**config.mk**
```make
export PLATFORM = asap7
export DESIGN_NAME = divider_seq
export DESIGN_NICKNAME = d
export VERILOG_FILES = /design/src/rtl/div_pkg.sv /design/src/rtl/full_subtractor_nb.sv /design/src/rtl/divider_seq.sv
export SDC_FILE = /design/constraint.sdc
export NUM_CORES = 1
export LEC_CHECK = 0
export ABC_CLOCK_PERIOD_IN_PS = 620
export BUFFER_PORTS_ARGS = -buffer_cell BUFx2_ASAP7_75t_R
export CORE_UTILIZATION = 45
export CORNER = TC
export CTS_BUF_LIST = BUFx2_ASAP7_75t_R
export CTS_CLUSTER_SIZE = 25
export DETAILED_ROUTE_END_ITERATION = 8
export GPL_ROUTABILITY_DRIVEN = 1
export PLACE_DENSITY = 0.76
export SLEW_MARGIN = 20
export SYNTH_ARGS = -nofsm -noshare
export SYNTH_HDL_FRONTEND = slang
export SYNTH_SLANG_ARGS = --single-unit
```
**constraint.sdc**
```tcl
# times in ps, capacitances in fF
create_clock -name clk -period 620 [get_ports clk]
set_input_delay 155 -clock clk [delete_from_list [all_inputs] [get_ports clk]]
set_output_delay 155 -clock clk [all_outputs]
set_load 2 [all_outputs]
```
**src/rtl/div_pkg.sv**
```systemverilog
// ============================================================================
// Module  : div_pkg
// Purpose : Shared state encoding and default width for the sequential divider.
// Revision: 1.0
// ============================================================================
`default_nettype none

package div_pkg;

  localparam int DIV_W = 8;

  typedef enum logic [1:0] {
    IDLE = 2'd0,
    RUN  = 2'd1,
    DONE = 2'd2
  } state_e;

endpackage : div_pkg

`default_nettype wire

```
**src/rtl/full_subtractor_nb.sv**
```systemverilog
// ============================================================================
// Module  : full_subtractor_nb
// Purpose : n-bit ripple-borrow subtractor, diff = a - b - bin.
// Revision: 1.0
// ============================================================================
`default_nettype none

module full_subtractor_nb #(
  parameter int n = 9
) (
  input  logic [n-1:0] a,
  input  logic [n-1:0] b,
  input  logic         bin,
  output logic [n-1:0] diff,
  output logic         bout
);

  logic [n:0] w_br;

  assign w_br[0] = bin;

  generate
    for (genvar i = 0; i < n; i++) begin : g_bit
      assign diff[i]    = a[i] ^ b[i] ^ w_br[i];
      assign w_br[i+1]  = (~a[i] & b[i]) | (~(a[i] ^ b[i]) & w_br[i]);
    end
  endgenerate

  assign bout = w_br[n];

endmodule : full_subtractor_nb

`default_nettype wire

```
**src/rtl/divider_seq.sv**
```systemverilog
// ============================================================================
// Module  : divider_seq
// Purpose : Unsigned restoring divider, one quotient bit per clock.
// Revision: 1.0
// ============================================================================
`default_nettype none

module divider_seq
  import div_pkg::*;
#(
  parameter int N = DIV_W
) (
  input  logic         clk,
  input  logic         rst_n,
  input  logic         start,
  input  logic [N-1:0] dividend,
  input  logic [N-1:0] divisor,
  output logic         busy,
  output logic         done,
  output logic [N-1:0] quotient,
  output logic [N-1:0] remainder,
  output logic         div_by_zero
);

  localparam int CW = $clog2(N + 1);

  state_e         state_q, state_d;
  logic [N-1:0]   dvd_q, dvd_d;
  logic [N-1:0]   dvs_q, dvs_d;
  logic [N-1:0]   quo_q, quo_d;
  logic [N:0]     rem_q, rem_d;
  logic [CW-1:0]  cnt_q, cnt_d;
  logic           dbz_q, dbz_d;

  logic [N:0]     w_shift;
  logic [N:0]     w_diff;
  logic           w_bout;

  // Top bit of the shifted remainder drops out; it is always zero after a step.
  assign w_shift = (rem_q << 1) | {{N{1'b0}}, dvd_q[N-1]};

  full_subtractor_nb #(
    .n (N + 1)
  ) u_sub (
    .a    (w_shift),
    .b    ({1'b0, dvs_q}),
    .bin  (1'b0),
    .diff (w_diff),
    .bout (w_bout)
  );

  always_ff @(posedge clk or negedge rst_n) begin
    if (!rst_n) begin
      state_q <= IDLE;
    end else begin
      state_q <= state_d;
    end
  end

  always_ff @(posedge clk or negedge rst_n) begin
    if (!rst_n) begin
      dvd_q <= '0;
      dvs_q <= '0;
      quo_q <= '0;
      rem_q <= '0;
      cnt_q <= '0;
      dbz_q <= 1'b0;
    end else begin
      dvd_q <= dvd_d;
      dvs_q <= dvs_d;
      quo_q <= quo_d;
      rem_q <= rem_d;
      cnt_q <= cnt_d;
      dbz_q <= dbz_d;
    end
  end

  always_comb begin
    state_d = state_q;
    dvd_d   = dvd_q;
    dvs_d   = dvs_q;
    quo_d   = quo_q;
    rem_d   = rem_q;
    cnt_d   = cnt_q;
    dbz_d   = dbz_q;

    case (state_q)
      IDLE: begin
        if (start) begin
          dvd_d = dividend;
          dvs_d = divisor;
          quo_d = '0;
          rem_d = '0;
          cnt_d = CW'(N);
          dbz_d = 1'b0;
          if (divisor == '0) begin
            quo_d   = '1;
            rem_d   = {1'b0, dividend};
            dbz_d   = 1'b1;
            state_d = DONE;
          end else begin
            state_d = RUN;
          end
        end
      end

      RUN: begin
        dvd_d = dvd_q << 1;
        quo_d = {quo_q[N-2:0], ~w_bout};
        rem_d = w_bout ? w_shift : w_diff;
        if (cnt_q != '0) begin
          cnt_d = cnt_q - CW'(1);
        end
        if (cnt_q <= CW'(1)) begin
          state_d = DONE;
        end
      end

      DONE: begin
        state_d = IDLE;
      end

      default: begin
        state_d = IDLE;
      end
    endcase
  end

  assign busy        = (state_q != IDLE);
  assign done        = (state_q == DONE);
  assign quotient    = quo_q;
  assign remainder   = rem_q[N-1:0];
  assign div_by_zero = dbz_q;

endmodule : divider_seq

`default_nettype wire

```
; ---- Yosys cells after proc, flatten, opt, wreduce, memory -nomap -nowiden
; Cells that the tools add are included.
[totals]
ff_bits = 39
input_bits = 19
out_inout_bits = 19
word_cells = 96
[op_classes]
addsub = 1
n_lt_le_gt_ge = 1
eq_ne = 5
mux = 17
n_bitwise = 56
reduce_logical = 9
[ops]
columns = op, count
row1 = 2-to-1 mux 8 bit, 6
row2 = case mux 8 bit (2 select lines), 3
row3 = NOT 1 bit, 17
row4 = AND 1 bit, 16
row5 = bitwise XOR 1 bit, 15
row6 = bitwise OR 9 x 1 -> 9 bit, 1
row7 = logical NOT 8 bit, 1
row8 = 2-to-1 mux 4 bit, 2
row9 = case mux 4 bit (2 select lines), 1
row10 = bitwise OR 1 bit, 7
row11 = 2-to-1 mux 2 bit, 3
row12 = "inequality test 2 bit, second input constant", 3
row13 = AND reduction 2 bit, 3
row14 = "less-or-equal comparator 4 x 1 -> 1 bit, second input constant", 1
row15 = case mux 2 bit (2 select lines), 1
row16 = nonzero test 2 bit, 2
row17 = nonzero test 4 bit, 1
row18 = "subtractor 4 x 1 -> 4 bit, second input constant", 1
row19 = AND reduction 3 bit, 1
row20 = "== test 2 x 1 -> 1 bit, second input constant", 1
row21 = "== test 2 bit, second input constant", 1
row22 = logical NOT 2 bit, 1
row23 = 2-to-1 mux 1 bit, 1

; ---- Depth between registers and ports, before layout
; Gate-level depths: netlist of run 1.
[depth]
word_depth = 20
depth_mapped = 19
ltp_nobuf = 18

; ---- By module
; Synthesis of run 1 repeated with hierarchy kept, for this count alone.
[unflattened]
hier_cells = 229
area_unflattened_um2 = 33.228
[modules_own_cells]
columns = module, n_inst, cells_each, area_each_um2, seq_area_each_um2
row1 = divider_seq, 1, 202, 30.079, 14.784
row2 = full_subtractor_nb, 1, 27, 3.149, 0.000

; ---- Worst setup path after synthesis of run 1
; No wires, ideal clock.
[synth_timing]
kind = reg2reg
startpoint = register dvd_q[7]
endpoint = register rem_q[7]
setup_ps = 8.6
arrival_time_ps = 493.1
t_required_ps = 611.4
setup_slack_ps = 118.3
stages_incl_launch_ff = 19
n_path_buf = 1
synth_period_minus_slack_ps = 501.7
cell_sequence = DFFASRHQNx1 AND2x2 FAx1 INVx1 FAx1 INVx1 FAx1 INVx1 FAx1 INVx1 FAx1 INVx1 FAx1 FAx1 NAND2x2 BUFx12f NAND2x2 OA211x2 AO221x2
[synth_between]
elab_chain_len = 20
elab_cells_between_ends = 21
classes_between = mux (2) / bitwise (19)
[synth_rtl]
columns = element, line
row1 = "start, declared", divider_seq.sv:28  ; logic [N-1:0] dvd_q, dvd_d;
row2 = "start signal, assigned", divider_seq.sv:69  ; dvd_q <= dvd_d;
row3 = bitwise OR 9 x 1 -> 9 bit (*), divider_seq.sv:40  ; assign w_shift = (rem_q << 1) | {{N{1'b0}}, dvd_q[N-1]};
row4 = NOT 1 bit (*), full_subtractor_nb.sv:25  ; assign w_br[i+1] = (~a[i] & b[i]) | (~(a[i] ^ b[i]) & w_br[i]);
row5 = AND 1 bit (*) (2 in series), full_subtractor_nb.sv:25
row6 = bitwise OR 1 bit (*), full_subtractor_nb.sv:25
row7 = AND 1 bit (*), full_subtractor_nb.sv:25
row8 = bitwise OR 1 bit (*), full_subtractor_nb.sv:25
row9 = AND 1 bit (*), full_subtractor_nb.sv:25
row10 = bitwise OR 1 bit (*), full_subtractor_nb.sv:25
row11 = (+3 left out), n/a
row12 = bitwise OR 1 bit (*), full_subtractor_nb.sv:25
row13 = AND 1 bit (*), full_subtractor_nb.sv:25
row14 = bitwise OR 1 bit (*), full_subtractor_nb.sv:25
row15 = AND 1 bit, full_subtractor_nb.sv:25
row16 = bitwise OR 1 bit, full_subtractor_nb.sv:25
row17 = AND 1 bit, full_subtractor_nb.sv:25
row18 = 2-to-1 mux 8 bit (*), divider_seq.sv:110  ; rem_d = w_bout ? w_shift : w_diff;
row19 = case mux 8 bit (2 select lines) (*), divider_seq.sv:87  ; case (state_q)
row20 = "end signal, assigned", divider_seq.sv:72  ; rem_q <= rem_d;
row21 = "end, declared", divider_seq.sv:31  ; logic [N:0] rem_q, rem_d;
; Mark *: on every way between the ends. The rest lies on a longest branch, timed or not.
; A chain may end at the register's enable or synchronous reset.

; ---- Worst setup path after layout of run 1
[layout_timing]
startpoint = register dvd_q[7]
endpoint = register rem_q[3]
[layout_between]
elab_chain_len = 20
elab_cells_between_ends = 21
classes_between = mux (2) / bitwise (19)
[layout_rtl]
columns = element, line
row1 = bitwise OR 9 x 1 -> 9 bit (*), divider_seq.sv:40
row2 = NOT 1 bit (*), full_subtractor_nb.sv:25
row3 = AND 1 bit (*) (2 in series), full_subtractor_nb.sv:25
row4 = bitwise OR 1 bit (*), full_subtractor_nb.sv:25
row5 = AND 1 bit (*), full_subtractor_nb.sv:25
row6 = bitwise OR 1 bit (*), full_subtractor_nb.sv:25
row7 = AND 1 bit, full_subtractor_nb.sv:25
row8 = bitwise OR 1 bit, full_subtractor_nb.sv:25
row9 = (+3 left out), n/a
row10 = bitwise OR 1 bit, full_subtractor_nb.sv:25
row11 = AND 1 bit, full_subtractor_nb.sv:25
row12 = bitwise OR 1 bit, full_subtractor_nb.sv:25
row13 = AND 1 bit, full_subtractor_nb.sv:25
row14 = bitwise OR 1 bit, full_subtractor_nb.sv:25
row15 = AND 1 bit, full_subtractor_nb.sv:25
row16 = 2-to-1 mux 8 bit (*), divider_seq.sv:110
row17 = case mux 8 bit (2 select lines) (*), divider_seq.sv:87
; Marks and branches as above.

==> results.tsv, run 1 <==
stage	metric	value	unit
run_status	status	completed	
die	Ports	38	
yosys	Synth top area share	0.474	
sta	relative slew slack	0.388	
drt	first-pass iteration count of the detailed router	4	
die	die height	10.3	um
yosys	most frequent cell after synthesis	DFFASRHQNx1	
yosys	number of synthesized register bits	39	
sta	final setup fails	0	
yosys	asr flop ratio synth	1.00	
cts	hold_buf cts	0	
sta	Tcrit/Tclk final	0.868	
cts	PostCTS Resize Cnt	0	
yosys	mapped cell area	31.2	um2
drt	wire per inst	1.71	um
worst_setup_path	critical path class	flop to flop	
drt	initial drt markers	83	
placed_design	number of I/O port buffers	37	
worst_setup_path	arrival time worst endpoint	573	ps
sta	RSZ-0062 raised after global routing	false	
cts	Clk pin slew, worst setup/hold paths	36	ps
placed_design	gp weighted congestion	0.542	
final_layout	final net count	301	
drt	Via density	6.23	
cts	Clock Tree Root	BUFx2	
die	Die ar.	107	um2
cts	Clk Latency, worst-skew pair	53	ps
yosys	top post-synthesis cells by area	DFFASRHQNx1 (47%), AO21x1 (6.2%), INVx1 (4.8%)	
worst_hold_path	hold crit path type	flop to flop	
placed_design	placed instance area	35.9	um2
cts	CTS tree	built	
drt	DRT Wirelength	575	um
drt	post-route ant nets	0	
sta	max-slew violation count	0	
sta	final hold violations	0	
cts	CTS Buffer Depth	2	
sta	Final min period	538	ps
die	Initial Utilization	0.466	
die	Core Area	66.9	um2
power_and_ir_drop	Pleak	21.2	nW
placed_design	placed cells	328	
cts	cts bufs inserted	5	
worst_setup_path	R2R cell count	17	
drt	DRC	0	
worst_setup_path	Worst setup EP type	flop	
worst_setup_path	Worst Setup Start Kind	flop	
grt	Total GRT Usage	0.0682	
power_and_ir_drop	Max VDD drop	2550	uV
placed_design	DP HPWL	435	um
yosys	Mapped Cells	202	
worst_hold_path	WHS Path Cells	1	
yosys	Top FF cell, synth	DFFASRHQNx1	
cts	# Post-CTS Setup Buffers	0	
yosys	Post-synth top cells	DFFASRHQNx1 (39), INVx1 (34), AO21x1 (22)	
sta	actual slew at the worst max-slew pin	196	ps
job	max_cap viols	0	
grt	pin count of the biggest net entering global routing	40	
grt	vias in the first global route	1938	
die	std cell rows	30	
final_layout	layout cell share with drive strength beyond 1	0.293	
sta	Peak Freq	1860	MHz
yosys	synth warn	1	
power_and_ir_drop	Tot Pwr	0.429	mW
worst_setup_path	crit-path max FO	14	
final_layout	Area Overhead vs Synth	17.0	%
final_layout	fin cells	336	
grt	gr ovfl total	0	
yosys	post-synthesis sequential area ratio	0.474	
yosys	syn_area_per_cell	0.154	um2
final_layout	Design Area, Final	36.5	um2
worst_setup_path	worst path required time	655	ps
sta	Worst Skew	4.66	ps
sta	Final TNS setup	0	ps
final_layout	ANT cells	0	
yosys	Yosys cell types	35	
cts	clk sink count	39	
drt	total number of vias	2094	
power_and_ir_drop	Power Density	11700	nW/um2
yosys	cell taking the most area after synthesis	DFFASRHQNx1	
cts	Max H-tree Level	2	
die	Die Span X	10.3	um
final_layout	fin util	0.545	
grt	first-pass GRT wire length	946	um
-- metal layers --
metal	global-route usage	wire [um]	share of wire
M4	0.0243	59	0.10
M7	0	0	0
M6	0	0	0
M3	0.130	283	0.49
M5	0.0187	19	0.033
M2	0.160	212	0.37
-- kinds of logic after synthesis --
kind of cell / synth area share
flops: 0.474
other cells: 0.00140
compound gates: 0.227
simple gates: 0.153
fa+ha+maj: 0.0458
buf+inv: 0.0935
xor+xnor: 0.00514
-- flip-flops by register name (all words and copies together), names as in the netlist --
signal       count
dvd_q            8
rem_q            8
cnt_q            4
state_q          2
dvs_q            8
div_by_zero      1
quotient         8
-- layout by cell type (no fill, tap or decap), types with 2 or more instances in the layout --
cell type and instances:
AOI21x1 2, NAND2x1 3, AO221x1 6, FAx1 7, OR4x1 2, INVx1 34
INVx2 2, OAI21x1 2, AND2x2 9, AO21x1 22, OA21x2 9, OR2x2 7
BUFx2 43, NAND2x2 3, OAI22x1 7, DFFASRHQNx1 39, NOR2x1 16, AND3x1 2
TIEHIx1 39, AOI22x1 8, OR3x1 2
-- through the flow --
stage,hold slack (ps),setup slack (ps)
after floorplan,55.1,118
after global placement,57.2,96.4
after detailed placement,57.9,84.9
after CTS,56.1,80.6
after global routing,58.7,58.9
final,55.4,81.6
-- area by class of cell --
class | instances | area (um2)
Inverter | 35 | 1.56
Timing Repair Buffer | 37 | 2.70
Tap cell | 60 | 1.75
Tie cell | 39 | 1.71
Multi-Input combinational cell | 118 | 13.4
Clock buffer | 6 | 0.437
Sequential cell | 39 | 14.8
Fill cell | 382 | 30.4
Clock inverter | 2 | 0.117
-- final timing paths --
path                                    startpoint                 endpoint  slack [ps]
max                           dvd_q[7]$_DFFE_PN0P_     rem_q[3]$_DFFE_PN0P_          82
min                        quotient[7]$_DFFE_PN0P_  quotient[7]$_DFFE_PN0P_          55
max reg2reg                   dvd_q[7]$_DFFE_PN0P_     rem_q[3]$_DFFE_PN0P_          82
min reg2reg                quotient[7]$_DFFE_PN0P_  quotient[7]$_DFFE_PN0P_          55
max in group asynchronous                    rst_n     dvs_q[7]$_DFFE_PN0P_         453
min in group asynchronous                    rst_n     cnt_q[2]$_DFFE_PN0P_         125
-- critical path, cell delays in order (launching register included) --
cell         delay (ps)
DFFASRHQNx1          78
AND2x2               32
FAx1                 20
INVx1                19
FAx1                 24
INVx1                18
FAx1                 23
INVx1                18
FAx1                 22
INVx1                18
FAx1                 23
INVx1                18
FAx1                 30
FAx1                 46
NAND2x2              53
AND2x2               33
OA21x2               20
AO221x1              20
-- where the power goes --
group          leakage, nW  internal, mW  switching, mW  total [mW]
Clock                0.512        0.0106         0.0242      0.0348
Sequential            6.48         0.116         0.0393       0.155
Combinational         14.2         0.115          0.123       0.239
Note: power is estimated with default switching activity, not from simulation.
==> run 2, diff against run 1 <==
- RECOVER_POWER: not set -> 50
==> results.tsv, run 2 (synthesized netlist as in run 1, its figures left out) <==
stage	metric	value	unit	change
sta	Final TNS setup	0	ps	unchanged
die	Die Span X	10.3	um	unchanged
cts	CTS tree	built		unchanged
power_and_ir_drop	Max VDD drop	2550	uV	about the same
die	std cell rows	30		unchanged
sta	Peak Freq	1860	MHz	about the same
placed_design	placed cells	328		unchanged
drt	DRT Wirelength	577	um	was 575 um
drt	total number of vias	2084		was 2094
final_layout	fin cells	336		unchanged
placed_design	DP HPWL	435	um	unchanged
sta	Tcrit/Tclk final	0.869		was 0.868
die	die height	10.3	um	unchanged
final_layout	layout cell share with drive strength beyond 1	0.290		was 0.293
power_and_ir_drop	clock power share	0.081		about the same
final_layout	ANT cells	0		unchanged
cts	CTS Buffer Depth	2		unchanged
power_and_ir_drop	Reg power frac	0.362		about the same
cts	hold_buf cts	0		unchanged
grt	M2 global-route usage	0.160		unchanged
die	Die ar.	107	um2	unchanged
die	Initial Utilization	0.466		unchanged
grt	Total GRT Usage	0.0682		unchanged
worst_setup_path	critical path class	flop to flop		unchanged
drt	wire per inst	1.72	um	was 1.71 um
worst_setup_path	arrival time worst endpoint	574	ps	was 573 ps
power_and_ir_drop	Pleak	21.1	nW	was 21.2 nW
grt	vias in the first global route	1938		unchanged
grt	first-pass GRT wire length	946	um	unchanged
sta	Worst Skew	4.63	ps	was 4.66 ps
cts	clk sink count	39		unchanged
sta	RSZ-0062 raised after global routing	false		unchanged
final_layout	most frequent cells in the layout	BUFx2 (43), DFFASRHQNx1 (39), TIEHIx1 (39), INVx1 (34), AO21x1 (22)		unchanged
worst_hold_path	hold crit path type	flop to flop		unchanged
worst_setup_path	worst path required time	655	ps	about the same
worst_setup_path	crit-path max FO	14		unchanged
drt	first-pass iteration count of the detailed router	4		unchanged
drt	DRC	0		unchanged
grt	GRT Max-Usage Layer	M2		unchanged
job	max_cap viols	0		unchanged
cts	PostCTS Resize Cnt	0		unchanged
cts	# Post-CTS Setup Buffers	0		unchanged
cts	Clk pin slew, worst setup/hold paths	36	ps	about the same
worst_setup_path	Worst setup EP type	flop		unchanged
grt	pin count of the biggest net entering global routing	40		unchanged
drt	Via density	6.20		was 6.23
power_and_ir_drop	Sw Share	0.436		was 0.435
final_layout	final net count	301		unchanged
drt	post-route ant nets	0		unchanged
sta	final hold violations	0		unchanged
sta	relative slew slack	0.269		was 0.388
grt	grt M4 use	0.0243		unchanged
sta	Final min period	539	ps	was 538 ps
power_and_ir_drop	combinational share of power	0.557		about the same
sta	actual slew at the worst max-slew pin	234	ps	was 196 ps
worst_setup_path	Worst Setup Start Kind	flop		unchanged
run_status	status	completed		unchanged
power_and_ir_drop	cell internal pwr	0.242	mW	about the same
sta	max-slew violation count	0		unchanged
grt	M3 Track Usage GR	0.130		unchanged
final_layout	Area Overhead vs Synth	16.6	%	was 17.0%
cts	Clk Latency, worst-skew pair	53	ps	about the same
cts	cts bufs inserted	5		unchanged
final_layout	fillers	384		was 382
power_and_ir_drop	Power Density	11800	nW/um2	was 11700 nW/um2
die	Core Area	66.9	um2	unchanged
sta	final setup fails	0		unchanged
placed_design	number of I/O port buffers	37		unchanged
power_and_ir_drop	net switching power	0.187	mW	about the same
drt	initial drt markers	86		was 83
power_and_ir_drop	Tot Pwr	0.428	mW	was 0.429 mW
grt	gr ovfl total	0		unchanged
die	Ports	38		unchanged
final_layout	commonest non-fill, non-tap cell in the layout	BUFx2		unchanged
placed_design	gp weighted congestion	0.542		unchanged
cts	Clock Tree Root	BUFx2		unchanged
cts	Max H-tree Level	2		unchanged
-- run 2: final timing paths --
check / startpoint / endpoint / slack [ps] / depth (start not counted)
max: dvd_q[7]$_DFFE_PN0P_ / rem_q[3]$_DFFE_PN0P_ / 81 / 17
min: quotient[7]$_DFFE_PN0P_ / quotient[7]$_DFFE_PN0P_ / 55 / 1
max reg2reg: dvd_q[7]$_DFFE_PN0P_ / rem_q[3]$_DFFE_PN0P_ / 81 / 17
min reg2reg: quotient[7]$_DFFE_PN0P_ / quotient[7]$_DFFE_PN0P_ / 55 / 1
max in group asynchronous: rst_n / dvs_q[7]$_DFFE_PN0P_ / 454 / 1
min in group asynchronous: rst_n / cnt_q[2]$_DFFE_PN0P_ / 124 / 1
-- run 2: area by class of cell --
class	count	area, um2	area share
flip-flops and latches	39	14.8	0.406
tie cells	39	1.71	0.0469
clock inverters	2	0.117	0.00321
repair buffers	37	2.70	0.0741
well taps	60	1.75	0.0481
clock buffers	6	0.437	0.0120
multi-input cells	118	13.3	0.366
inverters	35	1.56	0.0429
-- run 2: worst max-delay path, cell delays in order, from the launching register on --
cell and delay, ps:
DFFASRHQNx1 78, AND2x2 32, FAx1 20, INVx1 19, FAx1 24, INVx1 18
FAx1 23, INVx1 18, FAx1 22, INVx1 18, FAx1 23, INVx1 18
FAx1 30, FAx1 46, NAND2x2 53, AND2x2 33, OA21x2 20, AO221x1 20
-- run 2: stage by stage --
| step | instance area [um2] | hold slack [ps] | utilization | worst slack [ps] |
|---|---|---|---|---|
| 2_1_floorplan | 32.8 | 55.1 | - | 118 |
| 6_report | 36.4 | 55.4 | 0.544 | 81.3 |
| 4_1_cts | 36.5 | 56.1 | 0.545 | 80.6 |
| 3_3_place_gp | 35.9 | 57.2 | 0.537 | 96.4 |
| 3_5_place_dp | 35.9 | 57.9 | 0.537 | 84.9 |
| 5_1_grt | 36.4 | 58.7 | 0.544 | 58.9 |
-- run 2: metal layers --
metal	routed length [um]	vias up	share of wire
M1	-	762	-
M3	286	134	0.50
M6	0	0	0
M4	58	22	0.10
M5	19	0	0.033
M2	212	1166	0.37
M7	0	-	0
-- run 2: power by group through the flow --
stage	Combinational, mW	Clock, mW	Sequential (mW)
2_1_floorplan	0.228	0	0.148
3_3_place_gp	0.236	0	0.157
3_5_place_dp	0.239	0	0.158
4_1_cts	0.240	0.0351	0.155
5_1_grt	0.251	0.0371	0.158
6_report	0.239	0.0348	0.155
==> run 3, diff against run 2 <==
- ABC_AREA: not set -> 1
==> results.tsv, run 3 <==
stage	metric	value	unit	change
run_status	status	completed		unchanged
placed_design	placed instance area	39.7	um2	was 35.9 um2
sta	Tcrit/Tclk final	0.834		was 0.869
grt	gr ovfl total	0		unchanged
cts	Clk pin slew, worst setup/hold paths	36	ps	about the same
die	std cell rows	32		was 30
yosys	post-synthesis sequential area ratio	0.423		was 0.474
sta	actual slew at the worst max-slew pin	193	ps	was 234 ps
cts	PostCTS Resize Cnt	0		unchanged
worst_setup_path	arrival time worst endpoint	551	ps	was 574 ps
drt	total number of vias	2334		was 2084
grt	vias in the first global route	2263		was 1938
cts	CTS Buffer Depth	2		unchanged
die	Die Span X	10.8	um	was 10.3 um
sta	final hold violations	0		unchanged
die	Core Area	75.6	um2	was 66.9 um2
drt	DRC	0		unchanged
yosys	Mapped Cells	245		was 202
worst_setup_path	Worst Setup Start Kind	flop		unchanged
yosys	most frequent cell after synthesis	DFFASRHQNx1		unchanged
die	Ports	38		unchanged
grt	pin count of the biggest net entering global routing	40		unchanged
cts	Clock Tree Root	BUFx2		unchanged
worst_hold_path	hold crit path type	flop to flop		unchanged
final_layout	ANT cells	0		unchanged
sta	Final min period	517	ps	was 539 ps
drt	wire per inst	1.57	um	was 1.72 um
sta	relative slew slack	0.397		was 0.269
sta	Worst Skew	5.09	ps	was 4.63 ps
yosys	Yosys cell types	28		was 35
grt	first-pass GRT wire length	1020	um	was 946 um
die	die height	10.8	um	was 10.3 um
final_layout	most frequent cells in the layout	BUFx2 (42), DFFASRHQNx1 (39), TIEHIx1 (39), NOR2x1 (38), INVx1 (36)		was BUFx2 (43), DFFASRHQNx1 (39), TIEHIx1 (39), INVx1 (34), AO21x1 (22)
job	max_cap viols	0		unchanged
yosys	cell taking the most area after synthesis	DFFASRHQNx1		unchanged
drt	first-pass iteration count of the detailed router	4		unchanged
cts	Max H-tree Level	2		unchanged
sta	PnR worst setup slack	103	ps	was 81.3 ps
placed_design	dpl ws	105	ps	was 84.9 ps
power_and_ir_drop	Power Density	12700	nW/um2	was 11800 nW/um2
cts	Clk Latency, worst-skew pair	53	ps	about the same
drt	DRT Wirelength	599	um	was 577 um
cts	CTS tree	built		unchanged
grt	grt M4 use	0.0217		was 0.0243
yosys	Post-synth top cells	DFFASRHQNx1 (39), NOR2x1 (37), INVx1 (36)		was DFFASRHQNx1 (39), INVx1 (34), AO21x1 (22)
yosys	synth warn	1		unchanged
yosys	asr flop ratio synth	1.00		unchanged
sta	max-slew violation count	0		unchanged
yosys	Top FF cell, synth	DFFASRHQNx1		unchanged
final_layout	Area Overhead vs Synth	15.0	%	was 16.6%
yosys	Synth top area share	0.423		was 0.474
sta	final setup fails	0		unchanged
final_layout	final net count	343		was 301
grt	M2 global-route usage	0.151		was 0.160
die	Die ar.	117	um2	was 107 um2
placed_design	DP HPWL	456	um	was 435 um
sta	RSZ-0062 raised after global routing	false		unchanged
yosys	top post-synthesis cells by area	DFFASRHQNx1 (42%), NOR2x1 (9.3%), AOI21x1 (4.7%)		was DFFASRHQNx1 (47%), AO21x1 (6.2%), INVx1 (4.8%)
final_layout	Design Area, Final	40.2	um2	was 36.4 um2
yosys	number of synthesized register bits	39		unchanged
drt	initial drt markers	57		was 86
yosys	post-synthesis adder-cell area fraction	0.0409		was 0.0458
placed_design	gp weighted congestion	0.520		was 0.542
drt	Via density	6.13		was 6.20
die	Initial Utilization	0.462		was 0.466
cts	hold_buf cts	0		unchanged
worst_setup_path	crit path from	dvd_q[7]$_DFFE_PN0P_		unchanged
power_and_ir_drop	Max VDD drop	2560	uV	was 2550 uV
cts	# Post-CTS Setup Buffers	0		unchanged
sta	Peak Freq	1930	MHz	was 1860 MHz
yosys	simple-gate share of the synthesized area	0.213		was 0.153
worst_setup_path	Worst R2R Start	dvd_q[7]$_DFFE_PN0P_		unchanged
final_layout	layout cell share with drive strength beyond 1	0.224		was 0.290
yosys	largest family of logic cells by synthesized area	compound AO/OA/AOI/OAI gates		unchanged
yosys	syn_area_per_cell	0.143	um2	was 0.154 um2
sta	Final TNS setup	0	ps	unchanged
final_layout	fin cells	381		was 336
yosys	xor and xnor fraction of the mapped netlist area	0		was 0.00514
drt	post-route ant nets	0		unchanged
worst_setup_path	crit-path max FO	14		unchanged
worst_hold_path	min-delay src	div_by_zero$_DFFE_PN0P_		was quotient[7]$_DFFE_PN0P_
yosys	mapped cell area	34.9	um2	was 31.2 um2
placed_design	number of I/O port buffers	37		unchanged
power_and_ir_drop	Pleak	22.2	nW	was 21.1 nW
final_layout	commonest non-fill, non-tap cell in the layout	BUFx2		unchanged
placed_design	placed cells	374		was 328
cts	clk sink count	39		unchanged
worst_setup_path	critical path class	flop to flop		unchanged
grt	GRT Max-Usage Layer	M2		unchanged
cts	cts bufs inserted	5		unchanged
worst_setup_path	Worst setup EP type	flop		unchanged
grt	Total GRT Usage	0.0688		was 0.0682
grt	M3 Track Usage GR	0.140		was 0.130
yosys	compound-cell area share of the yosys netlist	0.232		was 0.227
worst_setup_path	worst path required time	654	ps	was 655 ps
-- run 3: cell families (layout without fill, tap and decap cells) --
kind of cell | Yosys count | in the layout
AND/OR/NAND/NOR | 78 | 78
AO/OA/AOI/OAI | 72 | 72
buffers and inverters | 48 | 82
flip-flops | 39 | 39
adder cells (fa/ha/maj) | 7 | 7
other | 1 | 39
-- run 3: layout make-up --
class,instances,area [um2]
Timing Repair Buffer,37,2.70
Clock buffer,5,0.365
Inverter,38,1.72
Multi-Input combinational cell,157,16.9
Clock inverter,2,0.117
Fill cell,447,35.4
Tie cell,39,1.71
Tap cell,64,1.87
Sequential cell,39,14.8
-- run 3: worst max-delay path, cell delays in order, from the launching register on --
cell and delay [ps]:
DFFASRHQNx1 70, INVx1 24, NOR2x1 18, FAx1 24, INVx1 18, FAx1 22
INVx1 18, FAx1 23, INVx1 19, FAx1 24, INVx1 18, FAx1 23
INVx1 18, FAx1 30, FAx1 38, AND2x2 52, NOR2x1 22, OAI21x1 13
NAND3x1 24
-- run 3: path summary, 6_finish.rpt --
path	end	cells after the start	slack, ps
max in group asynchronous	dvd_q[2]$_DFFE_PN0P_	1	453
hold / removal	div_by_zero$_DFFE_PN0P_	1	57
setup / recovery	rem_q[7]$_DFFE_PN0P_	18	103
hold reg to reg	div_by_zero$_DFFE_PN0P_	1	57
min in group asynchronous	quotient[7]$_DFFE_PN0P_	1	129
setup reg to reg	rem_q[7]$_DFFE_PN0P_	18	103
-- run 3: metal layers --
metal	wire length (um)	up-vias
M1	-	874
M2	219	1320
M3	308	113
M4	47	27
M5	24	0
M6	0	0
M7	0	-
-- run 3: where the power goes --
part / internal [mW] / switching, mW / leakage [nW]
Clock: 0.00911 / 0.0237 / 0.443
Sequential: 0.126 / 0.0433 / 6.62
Combinational: 0.131 / 0.179 / 15.2
-- run 3: stage by stage --
step	util	hold WS (ps)	total power, mW
final	0.531	56.6	0.512
after global routing	0.531	59.0	0.536
after CTS	0.532	57.0	0.515
after detailed placement	0.526	58.8	0.483
after global placement	0.526	58.6	0.479
after floorplan	-	56.4	0.457
